[config.mk]
export PLATFORM = asap7
export DESIGN_NAME = traffic_phase_ctrl_flat
export DESIGN_NICKNAME = d
export VERILOG_FILES = /design/src/rtl/traffic_pkg.sv /design/src/rtl/traffic_phase_ctrl_if.sv /design/src/rtl/phase_light_decode.sv /design/src/rtl/traffic_phase_ctrl.sv /design/src/flat_wrapper.sv
export SDC_FILE = /design/constraint.sdc
export NUM_CORES = 1
export LEC_CHECK = 0
export ABC_AREA = 1
export BUFFER_PORTS_ARGS = -buffer_cell BUFx2_ASAP7_75t_R
export CORE_MARGIN = 1
export CORE_UTILIZATION = 50
export CORNER = TC
export DETAILED_ROUTE_END_ITERATION = 16
export GPL_ROUTABILITY_DRIVEN = 1
export PLACE_DENSITY = 0.74
export SLEW_MARGIN = 40
export SYNTH_ARGS = -nofsm -noshare
export SYNTH_HDL_FRONTEND = slang
export SYNTH_HIERARCHICAL = 1
export SYNTH_MINIMUM_KEEP_SIZE = 0
export SYNTH_SLANG_ARGS = --single-unit
[constraint.sdc]
# times in ps, capacitances in fF
create_clock -name clk -period 300 [get_ports clk]
set_input_delay 60 -clock clk [delete_from_list [all_inputs] [get_ports clk]]
set_output_delay 60 -clock clk [all_outputs]
set_load 1 [all_outputs]
[src/rtl/traffic_pkg.sv]
// Shared types and constants for the traffic phase controller: state encoding,
// one-hot light codes and default phase durations.
package traffic_pkg;

    typedef enum logic [2:0] {
        INIT      = 3'd0,
        NS_GREEN  = 3'd1,
        NS_YELLOW = 3'd2,
        RED_A     = 3'd3,
        EW_GREEN  = 3'd4,
        EW_YELLOW = 3'd5,
        RED_B     = 3'd6,
        WALK      = 3'd7
    } state_e;

    // Light encoding is one-hot {red, yellow, green}.
    localparam logic [2:0] LIGHT_R = 3'b100;
    localparam logic [2:0] LIGHT_Y = 3'b010;
    localparam logic [2:0] LIGHT_G = 3'b001;

    localparam int COUNT_SIZE_DEF = 5;
    localparam int GREEN_DUR_DEF  = 20;
    localparam int YELLOW_DUR_DEF = 4;
    localparam int ALLRED_DUR_DEF = 2;
    localparam int WALK_DUR_DEF   = 10;

endpackage

[src/rtl/traffic_phase_ctrl_if.sv]
// Control bus between the phase controller (master) and the saturation timer (slave).
interface traffic_phase_ctrl_if #(
    parameter int COUNT_SIZE = 5
) ();
    logic [COUNT_SIZE-1:0] tmr_count;
    logic                  tmr_load;
    logic                  tmr_down;
    logic [COUNT_SIZE-1:0] tmr_in;
    logic                  tmr_min_load;
    logic [COUNT_SIZE-1:0] tmr_min_in;

    modport master (
        input  tmr_count,
        output tmr_load, tmr_down, tmr_in, tmr_min_load, tmr_min_in
    );

    modport slave (
        output tmr_count,
        input  tmr_load, tmr_down, tmr_in, tmr_min_load, tmr_min_in
    );
endinterface

[src/rtl/phase_light_decode.sv]
// Maps a controller state to the NS/EW light codes and the walk indication.
// Walk is only decoded when PED_WALK_EN is defined.
module phase_light_decode
    import traffic_pkg::*;
(
    input  state_e     state,
    output logic [2:0] ns_light,
    output logic [2:0] ew_light,
    output logic       walk
);

    // Light and walk decode for the given state
    always_comb begin
        ns_light = LIGHT_R;
        ew_light = LIGHT_R;
        walk     = 1'b0;
        case (state)
            NS_GREEN:  ns_light = LIGHT_G;
            NS_YELLOW: ns_light = LIGHT_Y;
            EW_GREEN:  ew_light = LIGHT_G;
            EW_YELLOW: ew_light = LIGHT_Y;
`ifdef PED_WALK_EN
            WALK:      walk     = 1'b1;
`endif
            default: begin
                ns_light = LIGHT_R;
                ew_light = LIGHT_R;
            end
        endcase
    end

endmodule

[src/rtl/traffic_phase_ctrl.sv]
// Traffic intersection phase sequencer driving an external saturation timer.
// Optional pedestrian walk phase is enabled by defining PED_WALK_EN.
module traffic_phase_ctrl
    import traffic_pkg::*;
#(
    parameter int COUNT_SIZE = COUNT_SIZE_DEF,
    parameter int GREEN_DUR  = GREEN_DUR_DEF,
    parameter int YELLOW_DUR = YELLOW_DUR_DEF,
    parameter int ALLRED_DUR = ALLRED_DUR_DEF,
    parameter int WALK_DUR   = WALK_DUR_DEF
) (
    input  logic                    clk,
    input  logic                    rst,
    traffic_phase_ctrl_if.master    tmr,
    input  logic                    ew_car,
    input  logic                    ped_req,
    output logic [2:0]              ns_light,
    output logic [2:0]              ew_light,
    output logic                    walk
);

    localparam int MAX_DUR = int'((32'd1 << COUNT_SIZE) - 32'd1);

    if ((GREEN_DUR > MAX_DUR) || (YELLOW_DUR > MAX_DUR) ||
        (ALLRED_DUR > MAX_DUR) || (WALK_DUR > MAX_DUR)) begin : g_dur_too_wide
        $error("traffic_phase_ctrl: a phase duration does not fit in COUNT_SIZE bits");
    end

    localparam logic [COUNT_SIZE-1:0] GREEN_L  = COUNT_SIZE'(GREEN_DUR);
    localparam logic [COUNT_SIZE-1:0] YELLOW_L = COUNT_SIZE'(YELLOW_DUR);
    localparam logic [COUNT_SIZE-1:0] ALLRED_L = COUNT_SIZE'(ALLRED_DUR);
    localparam logic [COUNT_SIZE-1:0] WALK_L   = COUNT_SIZE'(WALK_DUR);

    function automatic logic [COUNT_SIZE-1:0] phase_dur(input state_e s);
        case (s)
            NS_GREEN, EW_GREEN:   phase_dur = GREEN_L;
            NS_YELLOW, EW_YELLOW: phase_dur = YELLOW_L;
            RED_A, RED_B:         phase_dur = ALLRED_L;
            WALK:                 phase_dur = WALK_L;
            default:              phase_dur = '0;
        endcase
    endfunction

    state_e                state_q, state_d, nxt_s;
    logic                  first_q, first_d;
    logic                  expired_s;
    logic                  tmr_load_q, tmr_load_d;
    logic                  tmr_down_q, tmr_down_d;
    logic                  tmr_min_load_q, tmr_min_load_d;
    logic [COUNT_SIZE-1:0] tmr_in_q, tmr_in_d;
    logic [2:0]            ns_light_q, ns_light_s;
    logic [2:0]            ew_light_q, ew_light_s;
    logic                  walk_q, walk_s;

`ifdef PED_WALK_EN
    logic                  pending_q, pending_d;
`else
    logic                  unused_ped_s;
    assign unused_ped_s = ped_req;
`endif

    // Phase successor on expiry, then state/first-cycle update
    always_comb begin
        nxt_s     = INIT;
        state_d   = state_q;
        first_d   = 1'b0;
        expired_s = ~first_q & (tmr.tmr_count == '0);
        case (state_q)
            NS_GREEN:  nxt_s = ew_car ? NS_YELLOW : NS_GREEN;
            NS_YELLOW: nxt_s = RED_A;
            RED_A:     nxt_s = EW_GREEN;
            EW_GREEN:  nxt_s = EW_YELLOW;
            EW_YELLOW: nxt_s = RED_B;
`ifdef PED_WALK_EN
            RED_B:     nxt_s = pending_q ? WALK : NS_GREEN;
`else
            RED_B:     nxt_s = NS_GREEN;
`endif
            WALK:      nxt_s = NS_GREEN;
            default:   nxt_s = INIT;
        endcase
        // INIT holds once after reset so the floor-load cycle is visible
        if (state_q == INIT) begin
            if (first_q) begin
                state_d = INIT;
                first_d = 1'b0;
            end else begin
                state_d = NS_GREEN;
                first_d = 1'b1;
            end
        end else if (expired_s) begin
            state_d = nxt_s;
            first_d = 1'b1;
        end else begin
            state_d = state_q;
            first_d = 1'b0;
        end
    end

    // Timer control for the upcoming cycle, registered below
    always_comb begin
        tmr_load_d     = first_d & (state_d != INIT);
        tmr_down_d     = ~first_d & (state_d != INIT);
        tmr_min_load_d = ~first_d & (state_d == INIT);
        if (tmr_load_d) begin
            tmr_in_d = phase_dur(state_d);
        end else begin
            tmr_in_d = '0;
        end
    end

`ifdef PED_WALK_EN
    // Sticky pedestrian request; a new request on the clearing cycle is kept
    always_comb begin
        if ((state_d == WALK) && (state_q != WALK)) begin
            pending_d = ped_req;
        end else begin
            pending_d = pending_q | ped_req;
        end
    end
`endif

    phase_light_decode u_decode (
        .state    (state_d),
        .ns_light (ns_light_s),
        .ew_light (ew_light_s),
        .walk     (walk_s)
    );

    // State and registered outputs
    always_ff @(posedge clk or negedge rst) begin
        if (!rst) begin
            state_q        <= INIT;
            first_q        <= 1'b1;
            tmr_load_q     <= 1'b0;
            tmr_down_q     <= 1'b0;
            tmr_min_load_q <= 1'b0;
            tmr_in_q       <= '0;
            ns_light_q     <= LIGHT_R;
            ew_light_q     <= LIGHT_R;
            walk_q         <= 1'b0;
`ifdef PED_WALK_EN
            pending_q      <= 1'b0;
`endif
        end else begin
            state_q        <= state_d;
            first_q        <= first_d;
            tmr_load_q     <= tmr_load_d;
            tmr_down_q     <= tmr_down_d;
            tmr_min_load_q <= tmr_min_load_d;
            tmr_in_q       <= tmr_in_d;
            ns_light_q     <= ns_light_s;
            ew_light_q     <= ew_light_s;
            walk_q         <= walk_s;
`ifdef PED_WALK_EN
            pending_q      <= pending_d;
`endif
        end
    end

    assign tmr.tmr_load     = tmr_load_q;
    assign tmr.tmr_down     = tmr_down_q;
    assign tmr.tmr_in       = tmr_in_q;
    assign tmr.tmr_min_load = tmr_min_load_q;
    assign tmr.tmr_min_in   = '0;
    assign ns_light         = ns_light_q;
    assign ew_light         = ew_light_q;
    assign walk             = walk_q;

endmodule

[src/flat_wrapper.sv]
// flat-port wrapper written by rule: the top's interface ports become plain ports
module traffic_phase_ctrl_flat import traffic_pkg::*;
#(
    parameter int COUNT_SIZE = COUNT_SIZE_DEF,
    parameter int GREEN_DUR  = GREEN_DUR_DEF,
    parameter int YELLOW_DUR = YELLOW_DUR_DEF,
    parameter int ALLRED_DUR = ALLRED_DUR_DEF,
    parameter int WALK_DUR   = WALK_DUR_DEF
)
  (clk, rst, ew_car, ped_req, ns_light, ew_light, walk, tmr_tmr_count, tmr_tmr_load, tmr_tmr_down, tmr_tmr_in, tmr_tmr_min_load, tmr_tmr_min_in);
  traffic_phase_ctrl_if #(.COUNT_SIZE(COUNT_SIZE)) tmr_i ();
  input  logic clk;
  input  logic rst;
  input  logic ew_car;
  input  logic ped_req;
  output logic [2:0] ns_light;
  output logic [2:0] ew_light;
  output logic walk;
  input wire logic [$bits(tmr_i.tmr_count)-1:0] tmr_tmr_count;
  output wire logic [$bits(tmr_i.tmr_load)-1:0] tmr_tmr_load;
  output wire logic [$bits(tmr_i.tmr_down)-1:0] tmr_tmr_down;
  output wire logic [$bits(tmr_i.tmr_in)-1:0] tmr_tmr_in;
  output wire logic [$bits(tmr_i.tmr_min_load)-1:0] tmr_tmr_min_load;
  output wire logic [$bits(tmr_i.tmr_min_in)-1:0] tmr_tmr_min_in;
  assign tmr_i.tmr_count = tmr_tmr_count;
  assign tmr_tmr_load = tmr_i.tmr_load;
  assign tmr_tmr_down = tmr_i.tmr_down;
  assign tmr_tmr_in = tmr_i.tmr_in;
  assign tmr_tmr_min_load = tmr_i.tmr_min_load;
  assign tmr_tmr_min_in = tmr_i.tmr_min_in;
  traffic_phase_ctrl #(.COUNT_SIZE(COUNT_SIZE), .GREEN_DUR(GREEN_DUR), .YELLOW_DUR(YELLOW_DUR), .ALLRED_DUR(ALLRED_DUR), .WALK_DUR(WALK_DUR)) u_core (.clk(clk), .rst(rst), .tmr(tmr_i), .ew_car(ew_car), .ped_req(ped_req), .ns_light(ns_light), .ew_light(ew_light), .walk(walk));
endmodule
[asap7_excerpts/config.mk]
# From asap7/config.mk (excerpt)
# A value set with ?= is a default, which the design's own settings replace.
export DONT_USE_CELLS          = *x1p*_ASAP7* *xp*_ASAP7*
export DONT_USE_CELLS          += SDF* ICG*
export IO_PLACER_H             ?= M4
export IO_PLACER_V             ?= M5
export PLACE_DENSITY ?= 0.60
export MIN_ROUTING_LAYER       ?= M2
export MIN_CLK_ROUTING_LAYER   ?= M4
export MAX_ROUTING_LAYER       ?= M7
[asap7_excerpts/tech.lef]
# From asap7/lef/asap7_tech_1x_201209.lef (excerpt)
LAYER M2
  TYPE ROUTING ;
  DIRECTION HORIZONTAL ;
  WIDTH 0.018 ;
  PITCH 0.045 0.036 ;
END M2
LAYER M3
  TYPE ROUTING ;
  DIRECTION VERTICAL ;
  PITCH 0.036 ;
  WIDTH 0.018 ;
END M3
LAYER M4
  TYPE ROUTING ;
  DIRECTION HORIZONTAL ;
  PITCH 0.048 ;
  WIDTH 0.024 ;
END M4
LAYER M5
  TYPE ROUTING ;
  DIRECTION VERTICAL ;
  PITCH 0.048 ;
  WIDTH 0.024 ;
END M5
LAYER M6
  TYPE ROUTING ;
  DIRECTION HORIZONTAL ;
  PITCH 0.064 ;
  WIDTH 0.032 ;
END M6
LAYER M7
  TYPE ROUTING ;
  DIRECTION VERTICAL ;
  PITCH 0.064 ;
  WIDTH 0.032 ;
  TYPE ROUTING ;
  DIRECTION VERTICAL ;
END M7
# From asap7/lef/asap7sc7p5t_28_R_1x_220121a.lef (excerpt)
SITE asap7sc7p5t
  CLASS CORE ;
  SIZE 0.054 BY 0.270 ;
END asap7sc7p5t
[asap7_excerpts/setRC.tcl]
# From asap7/setRC.tcl (excerpt)
# Resistance in kohm and capacitance in fF, per um of wire. Final timing uses extracted values instead.
set_layer_rc -layer M2 -resistance 4.62311E-02 -capacitance 1.84542E-01
set_layer_rc -layer M3 -resistance 3.63251E-02 -capacitance 1.53955E-01
set_layer_rc -layer M4 -resistance 2.03083E-02 -capacitance 1.89434E-01
set_layer_rc -layer M5 -resistance 1.93005E-02 -capacitance 1.71593E-01
set_layer_rc -layer M6 -resistance 1.18619E-02 -capacitance 1.76146E-01
set_layer_rc -layer M7 -resistance 1.25311E-02 -capacitance 1.47030E-01
set_wire_rc -signal -resistance 3.23151E-02 -capacitance 1.73323E-01
set_wire_rc -clock -resistance 5.13971E-02 -capacitance 1.44549E-01
[asap7_excerpts/cells.lib]
/* An excerpt, not the whole library; the values are those that the flow read. It holds, for a
   selection of cell families, the type with the most total area after synthesis of the first run.
   It also covers part of the worst setup path after layout of the first run. Delay tables are given
   for some arcs of that path. All files have the units and conditions of the first. Everything else
   is left out. */
/* asap7/lib/NLDM/asap7sc7p5t_OA_RVT_TT_nldm_211120.lib.gz */
library (asap7sc7p5t_OA_RVT_TT_nldm_211120) {
  delay_model : table_lookup;
  capacitive_load_unit (1,ff);
  leakage_power_unit : "1pW";
  time_unit : "1ps";
  voltage_unit : "1V";
  nom_temperature : 25;
  nom_voltage : 0.7;
  operating_conditions (PVT_0P7V_25C) {
    process : 1;
    temperature : 25;
    voltage : 0.7;
  }
  cell (OAI21x1_ASAP7_75t_R) {
    area : 0.11664;
    leakage_power () {
      value : 140.085;
    }
    pin (Y) {
      direction : output;
      function : "(!A1 * !A2) + (!B)";
    }
    pin (A1) {
      direction : input;
      capacitance : 1.1124;
      rise_capacitance : 1.1124;
      fall_capacitance : 1.09705;
    }
    pin (A2) {
      direction : input;
      capacitance : 0.952497;
      rise_capacitance : 0.952497;
      fall_capacitance : 0.952422;
    }
    pin (B) {
      direction : input;
      capacitance : 1.25069;
      rise_capacitance : 1.24855;
      fall_capacitance : 1.25069;
    }
  }
}
/* asap7/lib/NLDM/asap7sc7p5t_SEQ_RVT_TT_nldm_220123.lib */
library (asap7sc7p5t_SEQ_RVT_TT_nldm_220123) {
  lu_table_template (delay_template_7x7) {
    variable_1 : input_net_transition;
    variable_2 : total_output_net_capacitance;
  }
  cell (DFFASRHQNx1_ASAP7_75t_R) {
    area : 0.37908;
    leakage_power () {
      value : 288.555;
    }
    pin (QN) {
      direction : output;
      function : "IQN";
      timing () {
        related_pin : "CLK";
        timing_sense : non_unate;
        timing_type : rising_edge;
        cell_fall (delay_template_7x7) {
          index_1 ("5, 10, 20, 40, 80, 160, 320");
          index_2 ("0.72, 1.44, 2.88, 5.76, 11.52, 23.04, 46.08");
          values ( \
            "52.3163, 58.133, 67.2161, 80.6453, 102.26, 141.037, 216.121", \
            "54.0278, 59.8579, 68.9454, 82.3745, 103.994, 142.767, 217.848", \
            "57.3852, 63.2169, 72.3062, 85.7377, 107.359, 146.133, 221.215", \
            "63.0432, 68.8819, 77.9739, 91.4094, 113.046, 151.79, 226.828", \
            "71.2421, 77.1001, 86.1947, 99.6339, 121.274, 160.028, 235.072", \
            "82.509, 88.3227, 97.4044, 110.844, 132.466, 171.227, 246.26", \
            "97.6352, 103.419, 112.47, 125.896, 147.549, 186.348, 261.403" \
          );
        }
      }
    }
    pin (CLK) {
      direction : input;
      capacitance : 0.462899;
      rise_capacitance : 0.462899;
      fall_capacitance : 0.461096;
    }
    pin (D) {
      direction : input;
      capacitance : 0.561679;
      rise_capacitance : 0.561679;
      fall_capacitance : 0.558755;
    }
    pin (RESETN) {
      direction : input;
      capacitance : 0.73979;
      rise_capacitance : 0.73979;
      fall_capacitance : 0.737324;
    }
    pin (SETN) {
      direction : input;
      capacitance : 1.07945;
      rise_capacitance : 1.07724;
      fall_capacitance : 1.07945;
    }
    ff (IQN,IQNN) {
      clear : "!SETN";
      clocked_on : "CLK";
      next_state : "!D";
      preset : "!RESETN";
    }
  }
}
/* asap7/lib/NLDM/asap7sc7p5t_SIMPLE_RVT_TT_nldm_211120.lib.gz */
library (asap7sc7p5t_SIMPLE_RVT_TT_nldm_211120) {
  lu_table_template (delay_template_7x7_x1) {
    variable_1 : input_net_transition;
    variable_2 : total_output_net_capacitance;
  }
  cell (NAND2x1_ASAP7_75t_R) {
    area : 0.08748;
    pin (Y) {
      direction : output;
      function : "(!A) + (!B)";
      timing () {
        related_pin : "B";
        timing_sense : negative_unate;
        timing_type : combinational;
        cell_rise (delay_template_7x7_x1) {
          index_1 ("5, 10, 20, 40, 80, 160, 320");
          index_2 ("0.72, 1.44, 2.88, 5.76, 11.52, 23.04, 46.08");
          values ( \
            "8.419, 11.4826, 17.3441, 28.825, 51.5979, 97.0323, 187.847", \
            "10.162, 13.1686, 19.0423, 30.5922, 53.3917, 98.8044, 189.635", \
            "13.3084, 16.7799, 22.6515, 34.1504, 57.0868, 102.469, 193.251", \
            "17.7759, 22.5123, 29.8862, 41.8162, 64.6018, 110.272, 200.694", \
            "24.1527, 30.6965, 40.686, 55.8825, 79.3889, 124.63, 215.237", \
            "33.4962, 42.2914, 56.0224, 77.1194, 108.249, 155.287, 246.146", \
            "47.5216, 58.9688, 78.0247, 106.629, 149.89, 212.137, 307.112" \
          );
        }
      }
    }
    pin (A) {
      direction : input;
      capacitance : 0.990183;
      rise_capacitance : 0.990183;
      fall_capacitance : 0.953971;
    }
    pin (B) {
      direction : input;
      capacitance : 0.990331;
      rise_capacitance : 0.988843;
      fall_capacitance : 0.990331;
    }
  }
  cell (NOR2x1_ASAP7_75t_R) {
    area : 0.08748;
    leakage_power () {
      value : 82.0628;
    }
    pin (Y) {
      direction : output;
      function : "(!A * !B)";
      timing () {
        related_pin : "A";
        timing_sense : negative_unate;
        timing_type : combinational;
        cell_fall (delay_template_7x7_x1) {
          index_1 ("5, 10, 20, 40, 80, 160, 320");
          index_2 ("0.72, 1.44, 2.88, 5.76, 11.52, 23.04, 46.08");
          values ( \
            "8.83461, 11.2902, 16.0554, 25.5098, 44.2262, 81.657, 156.35", \
            "10.4794, 12.9493, 17.715, 27.2421, 45.9406, 83.2895, 157.99", \
            "13.661, 16.4268, 21.2972, 30.6636, 49.3392, 86.7716, 161.498", \
            "18.1092, 21.9899, 28.065, 37.7846, 56.781, 93.8669, 168.34", \
            "24.4864, 29.4085, 37.7984, 50.833, 71.2877, 108.57, 182.611", \
            "33.0952, 39.8485, 51.2644, 69.1063, 96.1583, 137.733, 211.773", \
            "45.3213, 54.3711, 69.6452, 93.8672, 130.264, 186.34, 269.013" \
          );
        }
      }
    }
    pin (A) {
      direction : input;
      capacitance : 1.00136;
      rise_capacitance : 0.963743;
      fall_capacitance : 1.00136;
    }
    pin (B) {
      direction : input;
      capacitance : 1.01718;
      rise_capacitance : 1.01718;
      fall_capacitance : 1.01471;
    }
  }
}
* Yosys cells after proc, flatten, opt, wreduce, memory -nomap -nowiden *
Index checks and enable logic that the tools add are counted.
Widths: inputs -> output; s select.

storage, ports and cells
  bits in registers = 18
  output and inout port bits = 20
  logic and storage cells = 48

cells by class
  multiplexer cells = 12
  equal/unequal tests = 14
  bitwise logic cells = 6
  reductions and logical operators = 8

operators by type and width
  operator            count
  $eq 3x3->1 const B  8
  $pmux 5 s4          1
  $pmux 3 s6          1
  $eq 3x2->1 const B  4
  $pmux 3 s2          2
  $reduce_or 2->1     4
  $eq 3x1->1 const B  2
  $logic_not 3->1     2
  $mux 3              2
  $logic_not 5->1     1
  $mux 5              1
  $and 1x1->1         4
  $mux 1              4
  $reduce_bool 3->1   1
  $mux 2              1
  $not 1->1           2

* Logic depth before layout (Yosys ltp) *
Gate-level depths: netlist of the first run.

  word-level depth = 9
  depth in mapped cells = 9
  depth with buffers taken out = 9

* Cells and area by module *
Netlist of the first run, hierarchy kept.

by module, submodules not included
  module              sequential area each (µm²)  times used  cells an instance  area an instance (µm²)
  traffic_phase_ctrl  6.444                       1           97                 13.574
  phase_light_decode  0.000                       1           13                 1.225

* Worst setup path after synthesis of the first run *
Ideal clock, no wire load.

  kind = register -> register
  start point = reg u_core.state_q[1]
  end point = reg u_core.ns_light_q[2], in the netlist u_core/ns_light[2]
  arrival = 251.1 ps
  stages on the path, launching flop included = 10
  setup slack = 23.2 ps
  period minus slack after synthesis = 276.8 ps
  buffers on the path = 0
  path through = DFFASRHQNx1 INVx2 NOR2x1 NAND2x1 NAND3x1 OAI21x1 INVx3 INVx4 NOR2x1 OAI21x1

between the ends
  cells in the longest elaborated chain, start to end = 7
  elaborated cells between the ends (all ways) = 15
  those cells by class = 9 x eq/ne; 4 x mux; 2 x reduce/logical

ends and longest elaborated chain
  element                                          line                       text
  start: declaration                               traffic_phase_ctrl.sv:44   state_e state_q, state_d, nxt_s;
  start signal: assignment                         traffic_phase_ctrl.sv:146  state_q <= state_d;
  $eq 3x3->1                                       traffic_phase_ctrl.sv:68   case (state_q)
  $reduce_or 2->1 (no source line)                 n/a
  $pmux 3 s6                                       traffic_phase_ctrl.sv:68
  $mux 3                                           traffic_phase_ctrl.sv:91   end else if (expired_s) begin
  $mux 3 (*)                                       traffic_phase_ctrl.sv:83   if (state_q == INIT) begin
  named net u_core.state_d[1]                      traffic_phase_ctrl.sv:44
  $eq 3x2->1 / $eq 3x1->1 (equally long branches)  phase_light_decode.sv:17   case (state)
  $pmux 3 s2 (*)                                   phase_light_decode.sv:17
  named net u_core.ns_light_s[2]                   traffic_phase_ctrl.sv:51   logic [2:0] ns_light_q, ns_light_s;
  end signal: assignment                           traffic_phase_ctrl.sv:152  ns_light_q <= ns_light_s;
  end: declaration                                 traffic_phase_ctrl.sv:51

Mark *: on every way through the listed nets, which the timed path passes. The rest lies on a longest branch.

* Worst setup path in the final report of the first run *
Ends and elaborated chain as after synthesis.

* Use of the excerpt's cells after synthesis of the first run *
cells by type
  cell type                      count  total area (µm²)
  DFFASRHQNx1                    17     6.444
  NOR2x1                         13     1.137
  OAI21x1                        8      0.933
  NAND2x1                        8      0.700
  types not in the excerpt (18)  64     5.584
  all cells                      110    14.799

* Cell delays on the worst setup path of the routed design of the first run *
With extracted wires. A load is pins plus wire; the timer also models wire resistance, so a delay can differ from the table's value at that load.

start of the path
  kind = register -> register
  launch clock arrival = 42.8 ps

arcs
  cell type    timing arc  transitions  wire delay to the input (ps)  input slew (ps)  load (fF)  cell delay (ps)
  DFFASRHQNx1  CLK->QN     rise->fall   0.0                           27.0             6.24       89.3
  INVx2        A->Y        fall->rise   0.4                           61.2             2.92       23.9
  NOR2x1       B->Y        rise->fall   0.2                           27.8             2.09       19.2
  NAND2x1      B->Y        fall->rise   0.1                           29.6             2.22       23.0
  NAND3x1      B->Y        rise->fall   0.3                           27.7             2.65       19.1
  OAI21x1      A1->Y       fall->rise   0.3                           25.8             7.85       44.0
  NOR2x1       A->Y        rise->fall   1.8                           77.9             1.34       28.3
  OAI21x1      A1->Y       fall->rise   0.2                           28.5             0.92       17.9

end of the path
  arrival = 310.8 ps
  data required time = 327.6 ps
  setup slack = 16.8 ps

==> metrics.cfg, run 1 <==
[clocking]
clkSinkCount=17
path_clk_slew_ps=27
htree_levels=1
root_buffer=BUFx2
ctsResizeCount=0
cts_hold_buf=0
cts_setup_buffers=0
tritoncts=built
numCtsBuffers=3
clk_latency_ps=43
cts.path.max_buffers=2

[global_route]
grt.total_usage_pct=4.763
grt_pass1_wl_um=351
overflow=0
grt_max_degree=18
grt_pass1_vias=864

[drt]
via_per_inst=4.706
wl_m2_um=61
antenna_left=0
vias=880
post_drt_wl_per_cell_um=1.037
drcViolationCount=0
drt-initial-drc-count=11
wl_m4_um=17
dr.pass1.iters=2
wl_m3_um=105
routed_wl_um=194

[floorplan]
fp.dieW_um=7.440
initial_core_util_pct=53.42
die_area_um2=55.35
io_pins=29
num_rows=19
coreArea_um2=27.70
die_h_um=7.440

[synthesis]
yosysWarnings=34
synth_top_area_cell=DFFASRHQNx1
syn-instance-count=110
synthTopCellsByArea=DFFASRHQNx1 44%, NOR2x1 7.7%, OAI21x1 6.3%
synth.distinct_cells=22
ys_ff_latch=17
ys_seq_area_share_pct=43.55
async_flop_share_pct=100.0
syn_area_um2=14.80
syn_avg_cell_area_um2=0.1345
postSynth.topFlopCell=DFFASRHQNx1
synth_top_area_share_pct=43.55

[placed_design]
post-place-ws_ps=14.93
place.gp.congestion=0.4888
io_buffers=20
dp_hpwl_um=179
placed_cells=183

[pwr]
p_sw_mw=0.1534
p_comb_share_pct=56.9
p_int_mw=0.1677
swShare_pct=47.77
powerDensity_mw_per_mm2=17840
p_leak_nw=11.12
ir_worst_vdd_mv=8.239
total_power_mw=0.3211
p_seq_share_pct=33.1
clockPowerShare_pct=10.0

[timing]
tightest_slew_ps=77.87
holdWs_ps=19.11
fin_crit_ps=283.2
rsz0062_at_grt=no
relSlewSlack_pct=75.66
timing.final.crit_share_pct=94.41
tns_ps=0
fmax_mhz=3531
fin_skew_ps=3.309
setup_violations=0
hold_violations=0
setup_slack_ps=16.77
maxSlewViolCount=0

[finish]
layout_common_cells=24 x BUFx2, 21 x INVx1, 17 x DFFASRHQNx1, 17 x TIEHIx1, 13 x NOR2x1
n_antenna_cell=0
layoutNonFillerInstCount=187
drive_gt1_share_pct=30.20
mostFrequentLayoutCell=BUFx2
fillers=168
area_delta_synth_final_pct=21.67
final_nets=159

[job]
cap_viol_max_count=0

[setup_path]
cp.arrival_ps=311
cp-end-kind=register
crit_type=register to register
worstRegToRegCells=7
crit_required_ps=328
cp-start-kind=register
cp_max_fo=6

[outcome]
status=finished clean

[hold_path]
min_path_type=input port to async pin

-- final cells by class --
cell class | instances | area (um^2) | share of cell area [%]
Tie cell | 25 | 1.094 | 6.073
Timing Repair Buffer | 23 | 1.720 | 9.555
Inverter | 29 | 1.473 | 8.178
Multi-Input combinational cell | 51 | 5.876 | 32.63
Clock buffer | 4 | 0.2916 | 1.619
Tap cell | 38 | 1.108 | 6.154
Sequential cell | 17 | 6.444 | 35.79
-- Yosys cell counts, types with 2 or more instances --
master / instances
AND3x1: 3
AOI21x1: 7
BUFx2: 8
BUFx6f: 2
DFFASRHQNx1: 17
INVx1: 21
INVx2: 3
INVx3: 4
NAND2x1: 8
NAND2x2: 2
NOR2x1: 13
NOR2x2: 4
OAI21x1: 8
TIELOx1: 2
-- path summary, 6_finish.rpt --
path	startpoint	slack, ps	endpoint
min in group clk	tmr_tmr_count[2]	71	u_core/state_q[2]
worst min register to register	u_core/state_q[1]	101	u_core/state_q[1]
worst max register to register	u_core/state_q[1]	17	u_core/ns_light[2]
worst min-delay path	rst	19	u_core/ew_light[0]
worst max-delay path	u_core/state_q[1]	17	u_core/ns_light[2]
max in group asynchronous	rst	234	u_core/first_q
-- flip-flops by register name, indices dropped and copies added (netlist names), 3 cells and up --
register and flops:
u_core/ew_light 3, u_core/tmr.tmr_in 3, u_core/ns_light 3, u_core/state_q 3
-- power groups by stage --
stage / Clock [mW] / Combinational [mW] / Sequential [mW]
after floorplan: 0 / 0.160 / 0.103
after global placement: 0 / 0.181 / 0.108
after detailed placement: 0 / 0.184 / 0.109
after CTS: 0.0327 / 0.184 / 0.107
after global routing: 0.0343 / 0.192 / 0.108
final: 0.0322 / 0.183 / 0.106
-- metrics by stage --
stage	util, %	cell area [um^2]
3_5_place_dp	63.95	17.71
6_report	65.00	18.01
4_1_cts	65.00	18.01
2_1_floorplan	-	15.76
3_3_place_gp	63.95	17.71
5_1_grt	65.00	18.01
-- per-layer routing --
layer  vias to the layer above  GRT usage [%]  part of all wire, %
M5                           0          1.848                  5.7
M1                         361              -                    -
M6                           0              0                    0
M2                         454          8.879                   31
M4                          19          2.174                  8.8
M3                          46          10.28                   54
M7                           -              0                    0
-- logic make-up (layout without fill, tap and decap cells) --
kind of cell	count (synthesis)	count (layout)	synth area share [%]
compound gates	16	16	12.51
other cells	3	25	0.8867
flops	17	17	43.55
buf+inv	39	56	15.86
simple gates	35	35	27.19
-- critical path, cell delays in order (launching register included) --
cell and delay [ps]:
DFFASRHQNx1 89, INVx2 24, NOR2x1 19, NAND2x1 23
NAND3x1 19, OAI21x1 44, NOR2x1 28, OAI21x1 18
Note: power is estimated with default switching activity, not from simulation.
==> run 2: changes to the inputs <==
Settings changed: CTS_CLUSTER_SIZE set to 10.
Clock period 300 ps to 335 ps, I/O delays scaled along.
==> run 2 against run 1 <==
Net effect:
- global-route usage rose by 0.43 points
- total power fell by 7.7%
- count of clock-buffer cells in the layout did not move
- largest cell class unchanged
- highest routed layer unchanged
==> metrics.cfg, run 2 (same netlist as run 1, synthesis figures left out) <==
[setup_path]
cp-start-kind=register
cp_max_fo=6
crit_required_ps=364
cp.arrival_ps=303
cp-end-kind=register
crit_type=register to register

[timing]
setup_violations=0
hold_violations=0
relSlewSlack_pct=75.18
fmax_mhz=3652
tns_ps=0
holdWs_ps=24.41
timing.final.crit_share_pct=81.75
rsz0062_at_grt=no
setup_slack_ps=61.14
fin_skew_ps=4.367
tightest_slew_ps=79.41
fin_crit_ps=273.9
maxSlewViolCount=0

[floorplan]
initial_core_util_pct=53.42
num_rows=19
fp.dieW_um=7.440
die_area_um2=55.35
io_pins=29
coreArea_um2=27.70
die_h_um=7.440

[drt]
dr.pass1.iters=2
post_drt_wl_per_cell_um=1.086
via_per_inst=4.597
drt-initial-drc-count=5
antenna_left=0
routed_wl_um=202
vias=855
drcViolationCount=0

[pwr]
powerDensity_mw_per_mm2=16420
p_leak_nw=11.25
ir_worst_vdd_mv=7.084

[finish]
n_antenna_cell=0
final_nets=158
area_delta_synth_final_pct=21.97
mostFrequentLayoutCell=BUFx2
drive_gt1_share_pct=29.73
layout_common_cells=23 x BUFx2, 21 x INVx1, 17 x DFFASRHQNx1, 17 x TIEHIx1, 13 x NOR2x1
fillers=164
layoutNonFillerInstCount=186
fin_util_pct=65.16

[global_route]
grt_max_degree=18
grt_pass1_vias=927
grt_pass1_wl_um=383
overflow=0
grt.total_usage_pct=5.195

[placed_design]
post-place-ws_ps=45.96
io_buffers=20
place.gp.congestion=0.4895
dp_hpwl_um=180.7
placed_cells=182

[clocking]
numCtsBuffers=3
cts.path.max_buffers=2
ctsResizeCount=0
path_clk_slew_ps=30
clkSinkCount=17
htree_levels=1
tritoncts=built
cts_hold_buf=0
clk_latency_ps=44
cts_setup_buffers=0
root_buffer=BUFx2

[outcome]
status=finished clean

[hold_path]
min_path_type=input port to async pin

[job]
cap_viol_max_count=0

[run 2: worst paths after layout]
check | start | endpoint | slack (ps) | cells past startpoint
worst max-delay path | u_core/state_q[2] | u_core/ns_light[2] | 61 | 7
worst min-delay path | rst | u_core/walk | 24 | 1
worst max register to register | u_core/state_q[2] | u_core/ns_light[2] | 61 | 7
worst min register to register | u_core/state_q[0] | u_core/first_q | 104 | 3
max in group asynchronous | rst | u_core/first_q | 263 | 1
min in group clk | tmr_tmr_count[2] | u_core/state_q[2] | 76 | 4
[run 2: per-layer routing]
| metal | GRT usage [%] | vias up | wire (um) |
|---|---|---|---|
| M7 | 0 | - | 0 |
| M6 | 0 | 0 | 0 |
| M5 | 1.848 | 0 | 12 |
| M4 | 2.246 | 17 | 14 |
| M3 | 11.00 | 41 | 107 |
| M2 | 10.21 | 438 | 68 |
| M1 | - | 359 | - |
[run 2: final cells by class]
class                           instances  area [um^2]  share of cell area, %
Inverter                               29        1.473                  8.158
Tie cell                               25        1.094                  6.058
Sequential cell                        17        6.444                  35.70
Timing Repair Buffer                   22        1.633                  9.047
Multi-Input combinational cell         51        5.876                  32.55
Clock buffer                            4       0.4228                  2.342
Tap cell                               38        1.108                  6.139
[run 2: per-stage QoR]
| stage | cell area, um^2 | total power [mW] |
|---|---|---|
| after floorplan | 15.76 | 0.2360 |
| after global placement | 17.63 | 0.2564 |
| after detailed placement | 17.63 | 0.2599 |
| after CTS | 18.05 | 0.2983 |
| after global routing | 18.05 | 0.3098 |
| final | 18.05 | 0.2964 |
[run 2: worst max-delay path, cell delays in order (launching register included)]
cell and delay [ps]:
DFFASRHQNx1 91, INVx2 36, NOR3x2 25, AOI21x1 19
OAI21x1 34, INVx3 22, NOR2x1 15, OAI21x1 14
[run 2: report_power, final]
part           switching [mW]  internal, mW
registers              0.0143        0.0803
clock network          0.0181        0.0217
logic                   0.107        0.0555
==> run 3: changes to the inputs <==
Settings changed: ABC_AREA 1 to 0, CORE_UTILIZATION 50 to 46.
Clock period 335 ps to 250 ps, I/O delays scaled along.
==> run 3 against run 2 <==
Net effect:
- the flow now finishes with violations (setup timing)
- cell count decreased by 3.2%
- via count rose by 3.9%
- clock skew is 0.20 ps lower
- sequential power down 1%
- setup slack lost 74 ps
- design area is 5.3% lower
- total power fell by 14%
- sequential cell count did not move
- synthesized area down 17%
- count of clock-buffer cells in the layout is the same
- largest power group unchanged
==> metrics.cfg, run 3 <==
[outcome]
status=finished with violations
failed_checks=setup timing

[floorplan]
die_h_um=7.181
num_rows=18
die_area_um2=51.57
coreArea_um2=24.93
fp.dieW_um=7.181
io_pins=29
initial_core_util_pct=49.53

[clocking]
numCtsBuffers=3
cts.path.max_buffers=2
clk_latency_ps=45
clkSinkCount=17
path_clk_slew_ps=30
cts_hold_buf=0
root_buffer=BUFx2
tritoncts=built
htree_levels=1

[global_route]
grt_max_degree=18
overflow=0
grt_pass1_vias=905
grt_pass1_wl_um=367
grt.total_usage_pct=5.676

[synthesis]
ys_ff_latch=17
synth_top_area_cell=DFFASRHQNx1
async_flop_share_pct=100.0
syn_avg_cell_area_um2=0.1388
synth.distinct_cells=26
synthTopCellsByArea=DFFASRHQNx1 52%, INVx1 7.1%, BUFx2 5.3%
ys_seq_area_share_pct=52.18
synth_top_area_share_pct=52.18
syn-instance-count=89
synth_compound_area_share_pct=12.99
syn_area_um2=12.35
postSynth.topFlopCell=DFFASRHQNx1
synth_comb_area_leader=simple AND/OR/NAND/NOR gates
yosys.area_share.simple_pct=18.65
yosys-top-cells-count=20 x INVx1, 17 x DFFASRHQNx1, 9 x BUFx2
yosysMostFrequentCell=INVx1
synthAdderAreaFrac_pct=0
synth_xor_area_share_pct=1.417
yosysWarnings=34

[pwr]
p_leak_nw=13.11
powerDensity_mw_per_mm2=14960
ir_worst_vdd_mv=4.944

[setup_path]
cp_slowest_cell=DFFASRHQNx1
r2r-start=u_core/first_q
cp_max_fo=5
cp-start-kind=register
ff2ff_setup_slack_ps=-13
crit_required_ps=279
cp_cell_sequence=INVx2 > BUFx3 > OR4x1 > OR3x1 > NAND2x2 > AND3x2
cp-end-kind=register
cpPeakStageDelay_ps=70
crit_start=u_core/first_q
r2r-end=u_core/ew_light[0]
critPathCapture=u_core/ew_light[0]
worstRegToRegCells=6
crit_type=register to register
cp.arrival_ps=292

[timing]
relSlewSlack_pct=76.12
setup_slack_ps=-13.03
tns_ps=-63.60
timing.final.crit_share_pct=105.2
setup_violations=8
hold_violations=0
fmax_mhz=3802
tightest_slew_ps=76.41
fin_crit_ps=263.0
fin_skew_ps=4.164
rsz0062_at_grt=yes
maxSlewViolCount=0

[finish]
fillers=161
final-seq-area_um2=6.444
final_nets=154
mostFrequentLayoutCell=BUFx2
drive_gt1_share_pct=42.36
layout_common_cells=24 x BUFx2, 18 x INVx1, 17 x DFFASRHQNx1, 17 x TIEHIx1, 17 x BUFx3
fin_util_pct=68.60
layoutNonFillerInstCount=180
area_delta_synth_final_pct=38.49
n_antenna_cell=0
design_area_um2=17.10
multi_input_area_um2=4.097

[drt]
drt-initial-drc-count=34
dr.pass1.iters=2
post_drt_wl_per_cell_um=1.144
vias=888
via_per_inst=4.933
routed_wl_um=206
drcViolationCount=0
antenna_left=0

[placed_design]
placed_cells=172
place.gp.congestion=0.4736
placed_area_um2=16.43
dp_hpwl_um=169
io_buffers=20

[hold_path]
min_path_type=input port to async pin

[job]
cap_viol_max_count=0

-- run 3: cell types whose count changed in the layout (fill, tap and decap cells not counted), sizes merged, moves of 3 or more --
cell	change
AND3	+4
INV	-7
OAI21	-7
AO21	+6
OR3	+3
AOI21	-6
NAND2	-7
NOR2	-16
BUF	+16
AND2	+4
-- run 3: kinds of logic (layout without fill, tap and decap cells) --
| logic type | after synthesis | after routing |
|---|---|---|
| other | 3 | 25 |
| AOI/OAI and AO/OA | 15 | 15 |
| xor gates and xnor gates | 1 | 1 |
| buffers and inverters | 31 | 64 |
| DFF | 17 | 17 |
| and+or+nand+nor | 22 | 22 |
-- run 3: cell type report --
type / instances / share of cell area (%)
tie cells: 25 / 6.394
clock buffers: 4 / 1.705
flip-flops and latches: 17 / 37.68
well taps: 36 / 6.138
repair buffers: 38 / 17.90
inverters: 22 / 6.223
multi-input cells: 38 / 23.96
-- run 3: how the worst min path moves through the flow --
stage          cells after the start            endpoint  slack, ps
3_3_place_gp                       1  u_core/ew_light[1]         61
5_1_grt                            1  u_core/ew_light[1]          6
4_1_cts                            1  u_core/ew_light[1]          9
3_5_place_dp                       1  u_core/ew_light[1]         62
6_report                           1  u_core/ew_light[1]          6
2_1_floorplan                      0  u_core/ew_light[2]         23
-- run 3: metrics by stage --
step / setup WS [ps] / power [mW] / hold slack (ps)
after floorplan: -7.332 / 0.1712 / 23.33
after global placement: -20.26 / 0.2106 / 61.36
after detailed placement: -24.25 / 0.2128 / 62.12
after CTS: -13.75 / 0.2553 / 8.660
after global routing: -19.98 / 0.2659 / 6.163
final: -13.03 / 0.2559 / 6.371
-- run 3: repair_timing --
item                                   CTS  global route
pin swaps                                1             2
resized for setup                        1             0
setup endpoints to repair                8             8
endpoints found under the hold margin    0             0
cloned                                   0             0
setup buffers                            4             0
-- run 3: critical path, delay by kind of cell, from the launching register on --
kind,cells,cell delay [ps]
buffers and inverters,2,38
and+or+nand+nor,4,139
DFF,1,70
-- run 3: per-layer routing --
| layer | global-route usage [%] | up-vias | wire length (um) |
|---|---|---|---|
| M7 | 0 | - | 0 |
| M6 | 0 | 0 | 0 |
| M5 | 3.601 | 0 | 15 |
| M4 | 2.213 | 19 | 20 |
| M3 | 11.82 | 47 | 103 |
| M2 | 10.30 | 471 | 66 |
| M1 | - | 351 | - |
-- run 3: report_power, final --
| part | total (mW) | internal (mW) | switching [mW] | leakage, nW |
|---|---|---|---|---|
| Sequential | 0.0935 | 0.0838 | 0.00976 | 2.80 |
| Clock | 0.0411 | 0.0163 | 0.0248 | 0.273 |
| Combinational | 0.121 | 0.0610 | 0.0602 | 10.0 |
